[src/rtl/fwd_hazard_unit.sv]
// fwd_hazard_unit: operand forwarding with load-use stall control and stall-timeout flag.
// Defining HAZARD_PERF_EN adds the stall_cycles counter port.
module fwd_hazard_unit #(
  parameter int XLEN = 32,
  parameter int AW = 5,
  parameter int MAX_WAIT = 8,
  parameter int PERF_W = 32,
  localparam int CW = $clog2(MAX_WAIT + 1)
) (
  input  logic            clk,
  input  logic            rst_n,
  input  logic            flush,
  input  logic            id_valid,
  input  logic [AW-1:0]   id_rs1_sel,
  input  logic [AW-1:0]   id_rs2_sel,
  input  logic            id_use_rs1,
  input  logic            id_use_rs2,
  input  logic [XLEN-1:0] rgf_rs1_val,
  input  logic [XLEN-1:0] rgf_rs2_val,
  input  logic            ex_valid,
  input  logic            ex_we,
  input  logic            ex_is_load,
  input  logic [AW-1:0]   ex_rd,
  input  logic [XLEN-1:0] ex_val,
  input  logic            mem_valid,
  input  logic            mem_we,
  input  logic            mem_is_load,
  input  logic            mem_load_done,
  input  logic [AW-1:0]   mem_rd,
  input  logic [XLEN-1:0] mem_val,
  input  logic            wb_valid,
  input  logic            wb_we,
  input  logic [AW-1:0]   wb_rd,
  input  logic [XLEN-1:0] wb_val,
  output logic            stall,
  output logic [XLEN-1:0] fwd_rs1_val,
  output logic [XLEN-1:0] fwd_rs2_val,
  output logic [1:0]      fwd_rs1_src,
  output logic [1:0]      fwd_rs2_src,
  output logic [CW-1:0]   wait_cnt,
  output logic            timeout_err
`ifdef HAZARD_PERF_EN
  ,
  output logic [PERF_W-1:0] stall_cycles
`endif
);
  typedef enum logic {RUN, WAIT} state_t;
  state_t state_q, state_d;
  logic [1:0][AW-1:0] sel;
  logic [1:0] use_s, hz;
  logic [1:0][XLEN-1:0] rgf, val;
  logic [1:0][1:0] src;
  logic [CW-1:0] cnt_d;
  assign sel = {id_rs2_sel, id_rs1_sel};
  assign use_s = {id_use_rs2, id_use_rs1};
  assign rgf = {rgf_rs2_val, rgf_rs1_val};
  for (genvar s = 0; s < 2; s++) begin : g_src
    logic ex_m, mem_m, wb_m, mem_blk;
    // The first matching stage alone decides; a blocked match never falls through.
    always_comb begin
      ex_m = ex_valid & ex_we & (ex_rd == sel[s]) & (sel[s] != '0) & use_s[s];
      mem_m = mem_valid & mem_we & (mem_rd == sel[s]) & (sel[s] != '0) & use_s[s];
      wb_m = wb_valid & wb_we & (wb_rd == sel[s]) & (sel[s] != '0) & use_s[s];
      mem_blk = mem_is_load & ~mem_load_done;
      hz[s] = ex_m ? ex_is_load : mem_m & mem_blk;
      src[s] = ex_m ? (ex_is_load ? 2'd0 : 2'd1) :
               mem_m ? (mem_blk ? 2'd0 : 2'd2) :
               wb_m ? 2'd3 : 2'd0;
      val[s] = src[s] == 2'd1 ? ex_val :
               src[s] == 2'd2 ? mem_val :
               src[s] == 2'd3 ? wb_val : rgf[s];
    end
  end
  assign fwd_rs1_val = val[0];
  assign fwd_rs2_val = val[1];
  assign fwd_rs1_src = src[0];
  assign fwd_rs2_src = src[1];
  assign stall = id_valid & ~flush & (hz[0] | hz[1]);
  always_comb begin
    state_d = stall ? WAIT : RUN;
    cnt_d = !stall ? '0 :
            state_q == RUN ? CW'(1) :
            wait_cnt == CW'(MAX_WAIT) ? wait_cnt : wait_cnt + 1'b1;
  end
  always_ff @(posedge clk or negedge rst_n) begin
    if (!rst_n) begin
      state_q <= RUN;
      wait_cnt <= '0;
      timeout_err <= 1'b0;
    end else begin
      state_q <= state_d;
      wait_cnt <= cnt_d;
      if (stall && wait_cnt == CW'(MAX_WAIT)) timeout_err <= 1'b1;
    end
  end
`ifdef HAZARD_PERF_EN
  always_ff @(posedge clk or negedge rst_n) begin
    if (!rst_n) stall_cycles <= '0;
    else stall_cycles <= stall_cycles + PERF_W'(stall);
  end
`endif
endmodule

[config.mk]
export PLATFORM = asap7
export DESIGN_NAME = fwd_hazard_unit
export DESIGN_NICKNAME = d
export VERILOG_FILES = /design/src/rtl/fwd_hazard_unit.sv
export SDC_FILE = /design/constraint.sdc
export NUM_CORES = 1
export LEC_CHECK = 0
export BUFFER_PORTS_ARGS = -buffer_cell BUFx2_ASAP7_75t_R
export CAP_MARGIN = 10
export CORE_MARGIN = 1
export CORE_UTILIZATION = 41
export CORNER = WC
export DETAILED_ROUTE_END_ITERATION = 8
export PLACE_DENSITY = 0.86
export RECOVER_POWER = 100
export SKIP_CTS_REPAIR_TIMING = 1
export SLEW_MARGIN = 25
export SYNTH_ARGS = -nofsm -noshare
export SYNTH_HDL_FRONTEND = slang
export SYNTH_SLANG_ARGS = --single-unit
[constraint.sdc]
# times in ps, capacitances in fF
create_clock -name clk -period 530 [get_ports clk]
set_clock_uncertainty 10 [all_clocks]
set_input_delay 79.5 -clock clk [delete_from_list [all_inputs] [get_ports clk]]
set_output_delay 79.5 -clock clk [all_outputs]
set_load 0.5 [all_outputs]
==> results of run 1 <==
## sequential cells by signal, summed over array words and instances (netlist names)
register	count
state_q	1
timeout_err	1
wait_cnt	4
## final cells by class
cell class | instances | area, sq um
multi-input combinational | 385 | 50.3
fill | 587 | 40.2
timing repair buffer | 368 | 32.9
tap | 84 | 2.45
sequential | 6 | 2.27
inverter | 12 | 0.525
clock buffer | 3 | 0.306
tie | 6 | 0.262
## worst paths after layout
| kind | start | endpoint | slack [ps] | cells past startpoint |
|---|---|---|---|---|
| worst max-delay path | ex_rd[0] | fwd_rs1_val[16] | -60 | 12 |
| worst min-delay path | rst_n | state_q$_DFF_PN0_ | 1 | 1 |
| worst max register to register | wait_cnt[0]$_DFFE_PN0P_ | wait_cnt[3]$_DFFE_PN0P_ | 241 | 3 |
| worst min register to register | timeout_err$_DFFE_PN0P_ | timeout_err$_DFFE_PN0P_ | 94 | 2 |
| max in group asynchronous | rst_n | timeout_err$_DFFE_PN0P_ | 496 | 1 |
| min in group clk | id_valid | wait_cnt[0]$_DFFE_PN0P_ | 35 | 2 |
## through the flow
step / cells / hold WS (ps) / worst slack [ps] / instance area [sq um] / power [mW]
global route: 864 / 1.71 / -66.9 / 89.0 / 0.104
detailed placement: 832 / 69.0 / -68.2 / 78.6 / 0.0788
floorplan: 458 / 41.3 / -20.9 / 54.5 / 0.0431
finish: 864 / 1.44 / -60.5 / 89.0 / 0.101
CTS: 835 / 1.55 / -71.4 / 78.9 / 0.0905
global placement: 832 / 68.1 / -63.7 / 78.6 / 0.0776
## cells in the final DEF, fill, tap and decap left out, types with 7 or more instances in the layout
| cell type | instances |
|---|---|
| BUFx3 | 79 |
| AND4x1 | 25 |
| XNOR2x2 | 23 |
| OR3x1 | 8 |
| AND3x1 | 8 |
| OA31x2 | 44 |
| OR2x2 | 8 |
| BUFx12f | 9 |
| AND2x2 | 53 |
| AO21x1 | 50 |
| OA21x2 | 16 |
| OA211x2 | 7 |
| OA22x2 | 50 |
| AND2x4 | 40 |
| XOR2x2 | 8 |
| BUFx6f | 40 |
| BUFx4f | 7 |
| INVx1 | 12 |
| OA33x2 | 7 |
| BUFx2 | 233 |
## power by group
part           internal (mW)  total [mW]  switching (mW)
Sequential           0.00568     0.00570      0.00000631
Combinational         0.0536      0.0841          0.0291
Clock                0.00789      0.0114         0.00355
Total                 0.0672       0.101          0.0327
## logic make-up (layout without fill, tap and decap cells)
| family | count (synthesis) | count (layout) |
|---|---|---|
| AOI/OAI and AO/OA | 183 | 183 |
| xor gates and xnor gates | 31 | 31 |
| buffers and inverters | 62 | 383 |
| DFF | 6 | 6 |
| other | 1 | 6 |
| and+or+nand+nor | 170 | 171 |
## worst register-to-register path, stage delays in order (launching register included)
cell and delay, ps:
DFFASRHQNx1 108, OR3x1 60, XNOR2x2 46, AND3x1 36
## layer usage
metal	GRT usage	vias up	part of all wire
M6	0	0	0
M2	0.268	3401	0.30
M4	0.0492	150	0.16
M7	0	-	0
M1	-	2354	-
M3	0.279	774	0.49
M5	0.0434	2	0.061
==> qor.yml, run 1 <==
period_share: 1.11
finalWirelength_mm: 2.41
maxCapViolations: 0
grt_pass1_wl_mm: 3.05
critical_path.top_delay_family: "buffers and inverters"
synthTopCellsByArea: "OA31x2 (18%), AND2x2 (15%), OA22x2 (14%)"
fin_setup_tns_ps: -3283
first_iter_violations: 97
rsz0062_at_grt: "true"
finalCriticalPeriod_ps: 590
vias_per_cell: 7.73
crit_chain: "BUFx12f > BUFx6f > XNOR2x2 > AND4x1 > AND4x2 > OR2x6 > OAI21x1 > BUFx3 > BUFx3 > BUFx6f > OA31x2 > BUFx2"
syn_area_sq_um: 53.9
clockRootBuffer: "BUFx4"
syn_to_final_growth_pct: 65.1
synthArstFlopShare: 1.00
drtAntennaViolNets: 0
utilization: 0.689
slowest_delay_ps: 63
grt_max_degree: 26
syn-mean-instance-area_sq_um: 0.119
slowest_stage: "AND4x2"
ys.flop_type: "DFFASRHQNx1"
netlist-cell-type-count: 35
ys_seq_area_frac: 0.0422
numCtsBuffers: 3
cp.required_ps: 441
synth-xor-area-share: 0.0923
vias: 6681
post_drt_wl_per_cell_microns: 2.79
firstDrtPassIters: 4
slew-limit-headroom: 0.548
violations: "setup timing"
synthAdderAreaFrac: 0
htreeDepth: 1
synth-simple-area-share: 0.295
grt.overflow.total: 0
dp.final_hpwl_mm: 1.79
fin_ws_ps: -60.5
ys_warn_count: 1
post-synth-top-count-cell: "AND2x2"
grt_usage: 0.132
setup_viol: 69
max-clock-path-buffers: 2
cp_max_fo: 5
core.rowCount: 42
fp.dieW_microns: 13.5
cp-end-kind: "output port"
hp-class: "in -> async"
start_util: 0.417
clk_pin_slew_ps: 17
drive_above_1_share: 0.826
leakage_nw: 1380
die_h_microns: 13.5
drv_slew: 0
cp-start-kind: "primary input"
clock-sinks: 6
wl_m3_mm: 1.17
grt_pass1_vias: 6026
place_congestion: 0.601
cts_tree: "done"
arrival_ps: 501
diodes: 0
fin_nets: 982
critical_path_class: "in -> out"
tightest_slew_ps: 145
peakVddDrop_mv: 0.597
yosysTopAreaCell: "OA31x2"
hold_viol: 0
core_sq_um: 129
num_io_pins: 274
status: "finished, violations left"
synth_comb_area_leader: "compound AO/OA/AOI/OAI gates"
netlist.area_leader.share: 0.179
ys_seq_elements: 6
p_per_area_nw_per_um2: 1140
dieArea_sq_um: 181
m4WireLength_microns: 375
cp_num_buf_inv: 6
drt_drc_violations_left: 0
port_buffers: 273
drt-m2-wl_microns: 713
syn_inst: 453
synth_compound_area_frac: 0.480
clock_latency_ps: 64
fmaxAchievable_mhz: 1690
ys_top_cells_by_count: "AND2x2 (93), AO21x1 (50), OA22x2 (50)"
Note: power is estimated with default switching activity, not from simulation.
==> run 2: changes to the inputs <==
--- a/config.mk
+++ b/config.mk
@@ -8,10 +8,10 @@
 export BUFFER_PORTS_ARGS = -buffer_cell BUFx2_ASAP7_75t_R
 export CAP_MARGIN = 10
 export CORE_MARGIN = 1
-export CORE_UTILIZATION = 41
+export CORE_UTILIZATION = 49
 export CORNER = WC
 export DETAILED_ROUTE_END_ITERATION = 8
-export PLACE_DENSITY = 0.86
+export PLACE_DENSITY = 0.95
 export RECOVER_POWER = 100
 export SKIP_CTS_REPAIR_TIMING = 1
 export SLEW_MARGIN = 25
==> constraint.sdc (replaced) <==
# times in ps, capacitances in fF
create_clock -name clk -period 690 [get_ports clk]
set_clock_uncertainty 10 [all_clocks]
set_input_delay 103.5 -clock clk [delete_from_list [all_inputs] [get_ports clk]]
set_output_delay 103.5 -clock clk [all_outputs]
set_load 0.5 [all_outputs]
==> qor.yml, run 2 (same netlist as run 1, synthesis figures left out) <==
finalWirelength_mm: 2.05
clockRootBuffer: "BUFx2"
start_util: 0.504
finish.instance_area_sq_um: 74.3
largest_register: "wait_cnt"
r2r-end: "wait_cnt[3]$_DFFE_PN0P_"
reg2reg_slack_ps: 402
core_sq_um: 107
final_common_cell: "BUFx2"
p_per_area_nw_per_um2: 875
fmaxAchievable_mhz: 1460
grt_max_degree: 27
peakVddDrop_mv: 0.459
leakage_nw: 953
drt_drc_violations_left: 0
period_share: 0.990
arrival_ps: 569
slew-limit-headroom: 0.505
cts_tree: "done"
syn_to_final_growth_pct: 37.9
port_buffers: 273
htreeDepth: 1
holdWs_ps: 36.0
die_h_microns: 12.5
num_io_pins: 274
clock_latency_ps: 52
vias_per_cell: 7.84
maxCapViolations: 0
dp.final_hpwl_mm: 1.72
vias: 6160
cp_max_fo: 24
first_iter_violations: 103
largest_reg_flops: 4
place_congestion: 0.621
clk_pin_slew_ps: 19
diodes: 0
rr_startpoint: "wait_cnt[1]$_DFFE_PN0P_"
numCtsBuffers: 3
p_total_mw: 0.0650
drv_slew: 0
fin_nets: 912
utilization: 0.695
final_cell_mix: "BUFx2 (294), AND2x2 (93), AO21x1 (50), OA22x2 (50), OA31x2 (44)"
max-clock-path-buffers: 2
top_regs: "wait_cnt x4, state_q x1, timeout_err x1"
status: "complete, no violations"
cp-start-kind: "primary input"
critical_path_class: "in -> out"
cp-end-kind: "output port"
post_drt_wl_per_cell_microns: 2.61
fin_ws_ps: 7.13
grt.overflow.total: 0
r2r_cells: 3
firstDrtPassIters: 4
drtAntennaViolNets: 0
drive_above_1_share: 0.793
setup_viol: 0
grt_pass1_wl_mm: 3.02
cp.required_ps: 577
dp_slack_ps: -20.4
dpl_cell_area_sq_um: 74.0
tightest_slew_ps: 158
hold_viol: 0
hp-class: "in -> async"
fp.dieW_microns: 12.5
rsz0062_at_grt: "false"
fillers: 547
core.rowCount: 38
finalCriticalPeriod_ps: 683
dieArea_sq_um: 156
grt_pass1_vias: 5943
clock-sinks: 6
grt_usage: 0.153
## run 2: cell types whose count changed in the layout (fill, tap and decap cells not counted), sizes merged
| cell | previous run | this run |
|---|---|---|
| AND3 | 11 | 10 |
| BUF | 371 | 302 |
## run 2: report_power, final
group	internal [mW]	switching (mW)	total, mW
registers	0.00436	0.00000442	0.00438
clock network	0.00342	0.00269	0.00611
logic	0.0337	0.0199	0.0545
## run 2: per-stage QoR
stage / setup TNS, ps / instances
after CTS: -189 / 786
after floorplan: 0 / 458
after global routing: 0 / 786
after global placement: -25.8 / 783
after detailed placement: -190 / 783
final: 0 / 786
## run 2: cell type report
type | count | area [sq um] | area share
Clock buffer | 3 | 0.219 | 0.00294
Inverter | 12 | 0.525 | 0.00706
Multi-Input combinational cell | 384 | 46.8 | 0.630
Sequential cell | 6 | 2.27 | 0.0306
Tap cell | 76 | 2.22 | 0.0298
Tie cell | 6 | 0.262 | 0.00353
Timing Repair Buffer | 299 | 22.0 | 0.297
## run 2: how the worst max path moves through the flow
stage / from / endpoint / depth (start not counted) / slack (ps)
2_1_floorplan: mem_rd[2] / fwd_rs2_val[13] / 8 / 91
3_3_place_gp: id_rs2_sel[4] / fwd_rs2_val[4] / 9 / -4
3_5_place_dp: id_rs2_sel[4] / fwd_rs2_val[30] / 9 / -20
4_1_cts: id_rs2_sel[4] / fwd_rs2_val[30] / 9 / -20
5_1_grt: id_rs2_sel[2] / fwd_rs2_val[30] / 9 / 0.3
6_report: id_rs2_sel[2] / fwd_rs2_val[30] / 9 / 7
## run 2: metal layers
layer	wire length, microns	vias up	track usage
M1	-	2215	-
M2	565	3094	0.311
M3	971	674	0.321
M4	350	177	0.0482
M5	163	0	0.0620
M6	0	0	0
M7	0	-	0
## run 2: worst max-delay path, cell delays in order
cell and delay [ps]:
BUFx2 34, XOR2x2 45, OR4x1 62, OR4x2 83, OR2x6 63, OAI21x1 32
BUFx10 53, OA31x2 53, BUFx2 26
